**src/rtl/bias_sweep_ctrl_if.sv**
```systemverilog
// Handshake bundle between the bias sweep controller, the noise detector and
// the SPI DAC driver.
//  master : the controller (drives dac_code/spi_start and status)
//  slave  : the surroundings (drive start/abort/noise_valid/spi_done)
interface bias_sweep_ctrl_if #(
  parameter int DAC_W = 8
);
  logic             start;
  logic             abort;
  logic             noise_valid;
  logic             spi_done;
  logic [DAC_W-1:0] dac_code;
  logic             spi_start;
  logic             busy;
  logic             locked;
  logic             fail;
  logic [DAC_W-1:0] lock_code;
  logic [2:0]       dbg_state;
  logic [3:0]       dbg_win;

  modport master (
    input  start, abort, noise_valid, spi_done,
    output dac_code, spi_start, busy, locked, fail, lock_code, dbg_state, dbg_win
  );

  modport slave (
    output start, abort, noise_valid, spi_done,
    input  dac_code, spi_start, busy, locked, fail, lock_code, dbg_state, dbg_win
  );
endinterface

```
**src/rtl/bias_sweep_ctrl.sv**
```systemverilog
// Diode bias sweep controller.
// Ramps a DAC code (coarse steps, then fine steps after a back-off) through an
// SPI DAC, waits for the write to complete, settles, skips a dead gap and then
// listens for noise. Locks once N_WIN consecutive noisy windows are seen at one
// code; fails on SPI timeout or when the next step would exceed MAX_CODE.
// Ports:
//  clk, reset_n : clock (rising edge), asynchronous active-low reset
//  bus (master) : start/abort/noise_valid/spi_done in;
//                 dac_code/spi_start/busy/locked/fail/lock_code/dbg_* out
module bias_sweep_ctrl #(
  parameter int DAC_W       = 8,
  parameter int START_CODE  = 0,
  parameter int MAX_CODE    = 255,
  parameter int COARSE_STEP = 4,
  parameter int FINE_STEP   = 1,
  parameter int BACKOFF     = 4,
  parameter int FINE_EN     = 1,
  parameter int N_WIN       = 3,
  parameter int T_SETTLE    = 17500,
  parameter int T_GAP       = 250,
  parameter int T_LISTEN    = 5750,
  parameter int SPI_TO      = 1500
) (
  input logic               clk,
  input logic               reset_n,
  bias_sweep_ctrl_if.master bus
);

  typedef enum logic [2:0] {
    S_IDLE   = 3'd0,
    S_LOAD   = 3'd1,
    S_SETTLE = 3'd2,
    S_GAP    = 3'd3,
    S_LISTEN = 3'd4,
    S_DECIDE = 3'd5,
    S_LOCKED = 3'd6,
    S_FAIL   = 3'd7
  } state_t;

  typedef enum logic {PH_COARSE = 1'b0, PH_FINE = 1'b1} phase_t;

  // One shared timer serves every timed state; it only has to reach the
  // longest duration minus one.
  localparam int T_A   = (T_SETTLE > T_GAP) ? T_SETTLE : T_GAP;
  localparam int T_B   = (T_LISTEN > SPI_TO) ? T_LISTEN : SPI_TO;
  localparam int T_MAX = (T_A > T_B) ? T_A : T_B;
  localparam int TW    = (T_MAX > 1) ? $clog2(T_MAX) : 1;
  localparam int SW    = DAC_W + 1;
  // Without the fine search the controller lives in the fine phase forever.
  localparam phase_t PH_RST = (FINE_EN != 0) ? PH_COARSE : PH_FINE;

  state_t           state_q, state_d;
  phase_t           phase_q, phase_d;
  logic [DAC_W-1:0] code_q,  code_d;
  logic [DAC_W-1:0] lock_q,  lock_d;
  logic [3:0]       win_q,   win_d;
  logic [TW-1:0]    timer_q, timer_d;
  logic             noisy_q, noisy_d;

  logic [SW-1:0]    step_x, sum_x;
  logic [3:0]       win_inc;

  // Step sum is one bit wider so an overshoot past MAX_CODE is visible
  // instead of wrapping.
  assign step_x  = (phase_q == PH_FINE) ? SW'(FINE_STEP) : SW'(COARSE_STEP);
  assign sum_x   = {1'b0, code_q} + step_x;
  assign win_inc = win_q + 4'd1;

  always_ff @(posedge clk or negedge reset_n) begin
    if (!reset_n) begin
      state_q <= S_IDLE;
      phase_q <= PH_RST;
      code_q  <= '0;
      lock_q  <= '0;
      win_q   <= '0;
      timer_q <= '0;
      noisy_q <= 1'b0;
    end else begin
      state_q <= state_d;
      phase_q <= phase_d;
      code_q  <= code_d;
      lock_q  <= lock_d;
      win_q   <= win_d;
      timer_q <= timer_d;
      noisy_q <= noisy_d;
    end
  end

  always_comb begin
    state_d = state_q;
    phase_d = phase_q;
    code_d  = code_q;
    lock_d  = lock_q;
    win_d   = win_q;
    timer_d = '0;          // every state transition clears the timer
    noisy_d = noisy_q;
    if (bus.abort) begin
      // Codes are kept so a host can inspect where the sweep stopped.
      state_d = S_IDLE;
    end else begin
      case (state_q)
        S_IDLE, S_LOCKED, S_FAIL: begin
          if (bus.start) begin
            state_d = S_LOAD;
            code_d  = DAC_W'(START_CODE);
            win_d   = '0;
            phase_d = PH_RST;
          end
        end
        S_LOAD: begin
          // spi_done wins over the timeout on the last allowed cycle.
          if (bus.spi_done)                       state_d = S_SETTLE;
          else if (timer_q == TW'(SPI_TO - 1))    state_d = S_FAIL;
          else                                    timer_d = timer_q + TW'(1);
        end
        S_SETTLE: begin
          if (timer_q == TW'(T_SETTLE - 1)) state_d = S_GAP;
          else                              timer_d = timer_q + TW'(1);
        end
        S_GAP: begin
          if (timer_q == TW'(T_GAP - 1)) begin
            state_d = S_LISTEN;
            noisy_d = 1'b0;
          end else begin
            timer_d = timer_q + TW'(1);
          end
        end
        S_LISTEN: begin
          noisy_d = noisy_q | bus.noise_valid;
          if (timer_q == TW'(T_LISTEN - 1)) state_d = S_DECIDE;
          else                              timer_d = timer_q + TW'(1);
        end
        S_DECIDE: begin
          if (noisy_q && phase_q == PH_COARSE && FINE_EN != 0) begin
            // First noise in coarse search: step back and refine.
            code_d  = (int'(code_q) < START_CODE + BACKOFF) ? DAC_W'(START_CODE)
                                                            : code_q - DAC_W'(BACKOFF);
            phase_d = PH_FINE;
            win_d   = '0;
            state_d = S_LOAD;
          end else if (noisy_q) begin
            win_d = win_inc;
            if (win_inc == 4'(N_WIN)) begin
              lock_d  = code_q;
              state_d = S_LOCKED;
            end else begin
              state_d = S_LOAD;  // retry the same code, rewrites the DAC
            end
          end else begin
            win_d = '0;
            if (sum_x > SW'(MAX_CODE)) begin
              state_d = S_FAIL;
            end else begin
              code_d  = sum_x[DAC_W-1:0];
              state_d = S_LOAD;
            end
          end
        end
        default: state_d = S_IDLE;
      endcase
    end
  end

  // The timer is zero only on the first LOAD cycle, which is the write pulse.
  assign bus.spi_start = (state_q == S_LOAD) && (timer_q == '0);
  assign bus.busy      = state_q inside {S_LOAD, S_SETTLE, S_GAP, S_LISTEN, S_DECIDE};
  assign bus.locked    = (state_q == S_LOCKED);
  assign bus.fail      = (state_q == S_FAIL);
  assign bus.dac_code  = code_q;
  assign bus.lock_code = lock_q;
  assign bus.dbg_state = state_q;
  assign bus.dbg_win   = win_q;

endmodule
```
**src/flat_wrapper.sv**
```systemverilog
// flat-port wrapper written by rule: the top's interface ports become plain ports
module bias_sweep_ctrl_flat 
#(
  parameter int DAC_W       = 8,
  parameter int START_CODE  = 0,
  parameter int MAX_CODE    = 255,
  parameter int COARSE_STEP = 4,
  parameter int FINE_STEP   = 1,
  parameter int BACKOFF     = 4,
  parameter int FINE_EN     = 1,
  parameter int N_WIN       = 3,
  parameter int T_SETTLE    = 17500,
  parameter int T_GAP       = 250,
  parameter int T_LISTEN    = 5750,
  parameter int SPI_TO      = 1500
)
  (clk, reset_n, bus_start, bus_abort, bus_noise_valid, bus_spi_done, bus_dac_code, bus_spi_start, bus_busy, bus_locked, bus_fail, bus_lock_code, bus_dbg_state, bus_dbg_win);
  bias_sweep_ctrl_if #(.DAC_W(DAC_W)) bus_i ();
  input logic clk;
  input logic reset_n;
  input wire logic [$bits(bus_i.start)-1:0] bus_start;
  input wire logic [$bits(bus_i.abort)-1:0] bus_abort;
  input wire logic [$bits(bus_i.noise_valid)-1:0] bus_noise_valid;
  input wire logic [$bits(bus_i.spi_done)-1:0] bus_spi_done;
  output wire logic [$bits(bus_i.dac_code)-1:0] bus_dac_code;
  output wire logic [$bits(bus_i.spi_start)-1:0] bus_spi_start;
  output wire logic [$bits(bus_i.busy)-1:0] bus_busy;
  output wire logic [$bits(bus_i.locked)-1:0] bus_locked;
  output wire logic [$bits(bus_i.fail)-1:0] bus_fail;
  output wire logic [$bits(bus_i.lock_code)-1:0] bus_lock_code;
  output wire logic [$bits(bus_i.dbg_state)-1:0] bus_dbg_state;
  output wire logic [$bits(bus_i.dbg_win)-1:0] bus_dbg_win;
  assign bus_i.start = bus_start;
  assign bus_i.abort = bus_abort;
  assign bus_i.noise_valid = bus_noise_valid;
  assign bus_i.spi_done = bus_spi_done;
  assign bus_dac_code = bus_i.dac_code;
  assign bus_spi_start = bus_i.spi_start;
  assign bus_busy = bus_i.busy;
  assign bus_locked = bus_i.locked;
  assign bus_fail = bus_i.fail;
  assign bus_lock_code = bus_i.lock_code;
  assign bus_dbg_state = bus_i.dbg_state;
  assign bus_dbg_win = bus_i.dbg_win;
  bias_sweep_ctrl #(.DAC_W(DAC_W), .START_CODE(START_CODE), .MAX_CODE(MAX_CODE), .COARSE_STEP(COARSE_STEP), .FINE_STEP(FINE_STEP), .BACKOFF(BACKOFF), .FINE_EN(FINE_EN), .N_WIN(N_WIN), .T_SETTLE(T_SETTLE), .T_GAP(T_GAP), .T_LISTEN(T_LISTEN), .SPI_TO(SPI_TO)) u_core (.clk(clk), .reset_n(reset_n), .bus(bus_i));
endmodule
```
**config.mk**
```make
export PLATFORM = ihp-sg13g2
export DESIGN_NAME = bias_sweep_ctrl_flat
export DESIGN_NICKNAME = d
export VERILOG_FILES = /design/src/rtl/bias_sweep_ctrl_if.sv /design/src/rtl/bias_sweep_ctrl.sv /design/src/flat_wrapper.sv
export SDC_FILE = /design/constraint.sdc
export NUM_CORES = 1
export LEC_CHECK = 0
export BUFFER_PORTS_ARGS = -buffer_cell sg13g2_buf_2
export CORE_AREA = 22 22 110 113
export CTS_BUF_LIST = sg13g2_buf_16
export CTS_CLUSTER_DIAMETER = 150
export CTS_CLUSTER_SIZE = 5
export DETAILED_ROUTE_END_ITERATION = 10
export DIE_AREA = 0 0 132 135
export PLACE_DENSITY = 0.88
export SLEW_MARGIN = 20
export SYNTH_ARGS = -nofsm -noshare
export SYNTH_HDL_FRONTEND = slang
export SYNTH_SLANG_ARGS = --single-unit
```
**constraint.sdc**
```tcl
create_clock -name clk -period 1.7 [get_ports clk]
set_clock_uncertainty 0.05 [all_clocks]
set_input_delay 0.085 -clock clk [delete_from_list [all_inputs] [get_ports clk]]
set_output_delay 0.085 -clock clk [all_outputs]
set_load 0.02 [all_outputs]
```
; After elaboration in Yosys (flattened, before gate mapping)
; Index checks and enable logic that the tools add are counted.
[totals]
register_bits = 40
out_inout_bits = 27
elab_cells = 88
[classes]
n_addsub = 4
magnitude_cmp = 2
eq_ne = 22
muxes = 35
bitwise = 4
n_reduce_logical = 14
[op_table]
columns = cell, count
row1 = 15-bit two-way mux, 6
row2 = 15-bit one-hot mux with 4 select lines, 1
row3 = 8-bit two-way mux, 5
row4 = 3-bit two-way mux, 12
row5 = 3-bit one-hot mux with 6 select lines, 1
row6 = 8-bit one-hot mux with 2 select lines, 1
row7 = "15-bit by 1-bit adder with 15-bit output, second input constant", 1
row8 = "15-bit by 11-bit == test with 1-bit output, second input constant", 1
row9 = "15-bit by 13-bit == test with 1-bit output, second input constant", 1
row10 = "15-bit == test, second input constant", 1
row11 = "15-bit by 8-bit == test with 1-bit output, second input constant", 1
row12 = 15-bit logical NOT, 1
row13 = 5-bit AND reduction, 3
row14 = "3-bit == test, second input constant", 4
row15 = 4-bit two-way mux, 3
row16 = "3-bit by 2-bit != test with 1-bit output, second input constant", 4
row17 = 8-bit by 9-bit adder with 9-bit output, 1
row18 = "9-bit by 8-bit greater-than comparator with 1-bit output, second input constant", 1
row19 = "8-bit by 3-bit less-than comparator with 1-bit output, second input constant", 1
row20 = 4-bit one-hot mux with 2 select lines, 1
row21 = "8-bit by 3-bit subtractor with 8-bit output, second input constant", 1
row22 = "3-bit by 2-bit == test with 1-bit output, second input constant", 2
row23 = "3-bit != test, second input constant", 2
row24 = 3-bit AND reduction, 2
row25 = 16 further kinds, 24

; Logic depth before layout (Yosys ltp)
; Gate-level depths: netlist of run 1.
[depth]
word_depth = 8
mapped_depth = 9
mapped_depth_nobuf = 6

; Worst setup path after synthesis of run 1
; Ideal clock, no wire load.
[synth_path]
path_kind = reg2reg
from = register u_core.state_q[2] (netlist: u_core.bus.dbg_state[2])
to = register u_core.code_q[4] (netlist: u_core.bus.dac_code[4])
setup_time_ns = 0.119
arrival_ns = 1.144
setup_slack_ns = 0.386
path_stages_with_launch = 10
n_path_buf = 3
period_less_slack_ns = 1.314
path_cell_list = dfrbpq_1 > buf_8 > nand3b_1 > buf_2 > nor2_2 > nand2_1 > o21ai_1 > buf_2 > nor3_1 > a21o_1
[synth_via]
elab_chain_cells = 4
word_cells_on_any_way = 11
[synth_lines]
columns = item, line
row1 = from (decl), bias_sweep_ctrl.sv:52  ; state_t state_q, state_d;
row2 = from (signal assigned), bias_sweep_ctrl.sv:79  ; state_q <= state_d;
row3 = 3-bit == test or 3-bit logical NOT (tied branches), bias_sweep_ctrl.sv:101  ; case (state_q)
row4 = 3-bit OR reduction, bias_sweep_ctrl.sv:101
row5 = 2-bit != test (no line) or 2-bit nonzero test (tied branches), --
row6 = 5-bit AND reduction (no line), --
row7 = to (signal assigned), bias_sweep_ctrl.sv:81  ; code_q <= code_d;
row8 = to (decl), bias_sweep_ctrl.sv:54  ; logic [DAC_W-1:0] code_q, code_d;
; Parallel ways exist; a longest one is shown, timed or not.
; A chain may end at the register's enable or synchronous reset.

; Worst setup path in the final report of run 1
[layout_path]
from = register u_core.state_q[1] (netlist: u_core.bus.dbg_state[1])
to = register u_core.code_q[5] (netlist: u_core.bus.dac_code[5])
; Same word-level chain as after synthesis.

==> flow_metrics.tcl, run 1 <==
set metrics [dict create \
    drv_fanout 0 \
    ys_top_cells_by_area "dfrbpq_1 45%, o21ai_1 4.3%, nor2_1 4.0%" \
    drive_gt1_share_pct 15.9 \
    ir_drop_mv 5.18 \
    cp-end-kind "register" \
    cp_num_buf_inv 1 \
    synth-seq-area-share_pct 44.7 \
    p_comb_share_pct 23.7 \
    die_h_um 135 \
    hold_buffers 0 \
    crit_slowest_cell "a21oi_1" \
    total_power_mw 3.34 \
    routabilityCongestion 0.499 \
    ant_nets 0 \
    post-cts-setup-buffer-count 0 \
    syn_area_um2 4380 \
    max_freq_ghz 0.679 \
    ys_ff_latch 40 \
    clock_sinks 40 \
    port_buffers 32 \
    cp_max_fo 7 \
    clockBufferDepth 2 \
    syn-instance-count 284 \
    worst_slew_pin_slew_ns 0.304 \
    coreArea_um2 7640 \
    ios 33 \
    hp-class "in2reg" \
    power_density_nw_per_um2 646 \
    drt_iter0_drc 155 \
    rsz0062_at_grt "no" \
    viasPerCell 6.75 \
    worstPathRequired_ns 1.68 \
    taps 0 \
    rows 23 \
    pwr-share-clk_pct 32.1 \
    dp_cells 331 \
    fin_crit_sh_pct 86.7 \
    final_cells 340 \
    cts-root-buf "buf_16" \
    r2r_slack_ns 0.23 \
    synth.net_count 290 \
    vias 2294 \
    worstPathCellList "nand3b_1 -> buf_1 -> nand2b_1 -> a21oi_1 -> a22oi_1 -> or2_1 -> o21ai_1" \
    ctsResizeCount 0 \
    p_int_mw 2.47 \
    layout_commonest_cell "dfrbpq_1" \
    cts_tree "done" \
    hold_violations 0 \
    grt_max_degree 9 \
    power.leakage_nw 186 \
    sw_frac_of_total_pct 26.2 \
    arrival_ns 1.46 \
    drc 0 \
    wl_metal3_mm 3.57 \
    setup.worst_path.class "reg2reg" \
    clock_latency_ns 0.16 \
    mostFrequentLayoutCells "40 x dfrbpq_1, 34 x buf_2, 24 x nor2_1" \
    critPathMaxStageDelay_ns 0.26 \
    numCtsBuffers 9 \
    fin_setup_tns_ns 0 \
    p_seq_share_pct 44.2 \
    dr.pass1.iters 4 \
    status "completed" \
    die_w_um 132 \
    syn_area_per_cell_um2 15.4 \
    die-area_um2 17800 \
    nets 348 \
    crit_family "simple AND/OR/NAND/NOR gates" \
    period_needed_ns 1.47 \
    wl_metal2_mm 4.73 \
    ys_types 33 \
    setup_slack_ns 0.227 \
    place_ws_ns 0.263 \
    avgRoutedWirePerCell_um 25.5 \
    p_sw_uw 874 \
    syn_to_final_growth_pct 17.9 \
    yosysWarnings 1 \
    clk_pin_slew_worst_paths_ns 0.02 \
    gr-usage-all-layers_pct 6.94 \
    globalRoute.totalOverflow 0 \
    antenna_cells 0 \
    wl_mm 8.68 \
    startpoint_type "register" \
    setup_viol 0 \
    start_util_pct 57.4 \
    cts_max_level 3 \
    synth_top_cell_by_area "dfrbpq_1" \
    ys.flop_type "dfrbpq_1" \
    wl_metal4_um 377 \
    antenna_found_initial 0 \
    slew_headroom_pct 87.9 \
    max_cap_viol_count 0 \
    synth_top_area_share_pct 44.7 \
    grt_pass1_wl_mm 14.0 \
    dp_hpwl_mm 6.48 \
    slew_viol_final 0 \
    first_global_vias 2186 \
]
## sequential cells by signal, summed over array words and instances (netlist names)
signal / cells
u_core.timer_q: 15
u_core.bus.dac_code: 8
u_core.bus.lock_code: 8
u_core.bus.dbg_win: 4
u_core.bus.dbg_state: 3
u_core.noisy_q: 1
u_core.phase_q: 1
## power groups by stage
stage	registers [mW]	clock network [mW]	logic, mW
4_1_cts	1.48	1.09	0.782
6_report	1.48	1.07	0.791
3_3_place_gp	1.48	0	0.762
3_5_place_dp	1.48	0	0.775
5_1_grt	1.49	1.12	0.870
2_1_floorplan	1.49	0	0.544
## kinds of logic after synthesis
family          Yosys count  synth area share (%)
simple gates            149                  32.0
compound gates           56                  13.1
flops                    40                  44.7
buf+inv                  21                  3.56
xor+xnor                  9                  2.98
mux                       9                  3.73
## stage by stage
stage / utilization (%) / hold slack, ns / cell area, um2
5_1_grt: 67.7 / 0.0434 / 5170
6_report: 67.7 / 0.0625 / 5170
3_5_place_dp: 62.3 / 0.233 / 4760
2_1_floorplan: - / 0.132 / 4380
4_1_cts: 67.7 / 0.0597 / 5170
3_3_place_gp: 62.3 / 0.229 / 4760
## cell usage after synthesis, types with 3 or more instances
library cell	n
a221oi_1	5
a21oi_2	3
a22oi_1	6
xnor2_1	7
buf_1	3
nand4_1	7
nor2b_1	5
dfrbpq_1	40
or2_1	6
o21ai_1	21
a21o_1	3
nand3b_1	4
nand3_1	13
inv_1	12
nor3_1	18
mux2_1	9
buf_2	5
nor4_2	3
nor2_1	24
and2_1	13
nand2_1	21
a21oi_1	18
nand2b_1	14
nor4_1	9
or3_1	4
## metal layers
layer	up-vias	share of wire, %	track usage (%)
Metal1	1159	-	-
Metal2	1053	54	19.6
Metal3	82	41	9.60
Metal4	0	4.3	0
Metal5	-	0	0
## layout make-up
type | count | area, um2
multi-input combinational | 223 | 2270
sequential | 40 | 1960
clock buffer | 9 | 408
timing repair buffer | 56 | 468
fill | 376 | 2470
inverter | 12 | 65.3
## worst min-delay path: stages
cell and delay [ns]:
buf_2 0.06, nand4_1 0.04, a22oi_1 0.05
## worst paths after layout
path / start / to / cells after the start
max: u_core.bus.dbg_state[1] / u_core.bus.dac_code[5] / 7
min: bus_noise_valid / u_core.noisy_q / 3
max reg2reg: u_core.bus.dbg_state[1] / u_core.bus.dac_code[5] / 7
min reg2reg: u_core.bus.lock_code[2] / u_core.bus.lock_code[2] / 2
max in group asynchronous: reset_n / u_core.bus.lock_code[1] / 3
min in group asynchronous: reset_n / u_core.timer_q[14] / 1
Note: power is estimated with default switching activity, not from simulation.
==> run 2: changes to the inputs <==
Settings changed: ABC_AREA from default to 1, CORE_AREA 22 22 110 113 to 22 22 124 127, DIE_AREA 0 0 132 135 to 0 0 146 149, PLACE_DENSITY 0.88 to 0.69.
==> run 2 against run 1 <==
  * Die area up 22%
  * Register-to-register slack worse by 0.11 ns
  * Combinational power down 7.3%
  * Final cell count up 6.8%
  * Critical path type unchanged
  * Largest power group unchanged
  * First-iteration DRC count down 2.6%
  * Sequential power up 3%
==> flow_metrics.tcl, run 2 <==
set metrics [dict create \
    ir_drop_mv 6.39 \
    setup.worst_path.class "reg2reg" \
    vias 2227 \
    largest-register "u_core.timer_q" \
    grt_pass1_wl_mm 13.1 \
    coreArea_um2 10400 \
    power_density_nw_per_um2 669 \
    ys_types 28 \
    synthXorXnorAreaFrac_pct 0.685 \
    globalRoute.totalOverflow 0 \
    gr-usage-all-layers_pct 5.44 \
    ctsResizeCount 0 \
    syn_area_um2 4240 \
    taps 0 \
    synth_compound_gate_area_share_pct 10.4 \
    fin_setup_tns_ns 0 \
    ios 33 \
    synth-seq-area-share_pct 46.2 \
    drt_iter0_drc 151 \
    cp-end-kind "register" \
    cp_max_fo 8 \
    ant_nets 0 \
    grt_max_degree 9 \
    clk_pin_slew_worst_paths_ns 0.02 \
    die_w_um 146 \
    start_util_pct 40.8 \
    drive_gt1_share_pct 16.0 \
    ys.flop_type "dfrbpq_1" \
    hold_buffers 0 \
    status "completed" \
    dp_hpwl_mm 6.41 \
    multi_input_area_um2 1970 \
    dr.pass1.iters 4 \
    yosys-mux-area-fraction_pct 0.428 \
    avgRoutedWirePerCell_um 22.3 \
    setup_slack_ns 0.117 \
    die-area_um2 21800 \
    setup_viol 0 \
    synthSimpleGateAreaFrac_pct 35.0 \
    clock_sinks 40 \
    synth_most_common_cell "nor2_1" \
    whs_ns 0.0740 \
    max_freq_ghz 0.632 \
    layout_commonest_cell "nor2_1" \
    largest_reg_flops 15 \
    synth.net_count 323 \
    startpoint_type "register" \
    seqCellArea_um2 1960 \
    drc 0 \
    worst_slew_pin_slew_ns 0.237 \
    cts-root-buf "buf_16" \
    slew_headroom_pct 90.5 \
    viasPerCell 6.13 \
    nets 371 \
    syn_to_final_growth_pct 17.0 \
    cts_tree "done" \
    cts_max_level 3 \
    ys_top_cells_by_area "dfrbpq_1 46%, nor2_1 11%, nand2_1 7.2%" \
    clockBufferDepth 2 \
    arrival_ns 1.56 \
    synth_comb_area_leader "simple AND/OR/NAND/NOR gates" \
    antenna_found_initial 0 \
    max_cap_viol_count 0 \
    syn_area_per_cell_um2 13.4 \
    rsz0062_at_grt "no" \
    period_needed_ns 1.58 \
    synth_top_cell_by_area "dfrbpq_1" \
    die_h_um 149 \
    nFillCells 656 \
    wl_mm 8.09 \
    port_buffers 32 \
    rows 27 \
    ys_ff_latch 40 \
    clock_latency_ns 0.16 \
    place_ws_ns 0.174 \
    routabilityCongestion 0.498 \
    hold_violations 0 \
    synth_top_area_share_pct 46.2 \
    total_power_mw 3.32 \
    ys_top_cells_by_count "63 x nor2_1, 42 x inv_1, 42 x nand2_1" \
    syn-instance-count 317 \
    numCtsBuffers 9 \
    mostFrequentLayoutCells "63 x nor2_1, 42 x inv_1, 42 x nand2_1" \
    antenna_cells 0 \
    worstPathRequired_ns 1.67 \
    fin_crit_sh_pct 93.1 \
    hp-class "in2reg" \
    first_global_vias 2230 \
    power.leakage_nw 358 \
    yosysWarnings 1 \
    final_core_util_pct 47.8 \
    post-cts-setup-buffer-count 0 \
    slew_viol_final 0 \
    drv_fanout 0 \
]
## run 2: changes by cell type in the layout (fill, tap and decap cells not counted), moves of 6 or more
cell and change:
buf_1 -15, inv_1 +30, nand2_1 +21, nand2b_1 -10
and2_1 -11, nor2_1 +39, nor3_1 +6, or2_1 -6
mux2_1 -8
## run 2: path summary, 6_finish.rpt
check                                   startpoint                      end  slack (ns)  cells after the start
min in group asynchronous                  reset_n  u_core.bus.dbg_state[2]        0.12                      1
min reg2reg                u_core.bus.lock_code[6]  u_core.bus.lock_code[6]        0.25                      2
max in group asynchronous                  reset_n       u_core.timer_q[11]        1.05                      3
max reg2reg                u_core.bus.dbg_state[1]   u_core.bus.dac_code[5]        0.12                     11
min                                bus_noise_valid           u_core.noisy_q        0.07                      3
max                        u_core.bus.dbg_state[1]   u_core.bus.dac_code[5]        0.12                     11
## run 2: through the flow
step | instances | area [um2]
final | 363 | 4960
after global routing | 363 | 4960
after CTS | 363 | 4960
after detailed placement | 354 | 4550
after global placement | 354 | 4550
after floorplan | 317 | 4240
## run 2: cell type report
class	count	area share [%]
inverters	47	5.41
flip-flops and latches	40	39.5
multi-input cells	227	39.8
clock buffers	9	8.23
repair buffers	40	7.06
## run 2: per-layer routing
metal	up-vias	routed length [um]	track usage [%]
Metal1	1168	-	-
Metal4	0	234	0
Metal5	-	0	0
Metal3	40	3920	8.91
Metal2	1019	3930	13.4
## run 2: critical path, stage by stage, from the launching register on
cell,delay [ns]
dfrbpq_1,0.22
inv_1,0.09
nor3_1,0.09
nor2_1,0.11
nand2_1,0.11
a21oi_1,0.10
nand2_2,0.11
nor2_2,0.14
and2_1,0.14
buf_1,0.16
o21ai_1,0.08
o21ai_1,0.05
## run 2: kinds of logic (layout without fill, tap and decap cells)
group	after synthesis	after routing
DFF	40	40
buffers and inverters	50	96
AOI/OAI and AO/OA	47	47
and+or+nand+nor	177	177
muxes	1	1
xor gates and xnor gates	2	2
## run 2: power breakdown
group	total, mW	switching [mW]	internal (mW)
logic	0.733	0.485	0.248
registers	1.52	0.0844	1.44
clock network	1.07	0.299	0.767
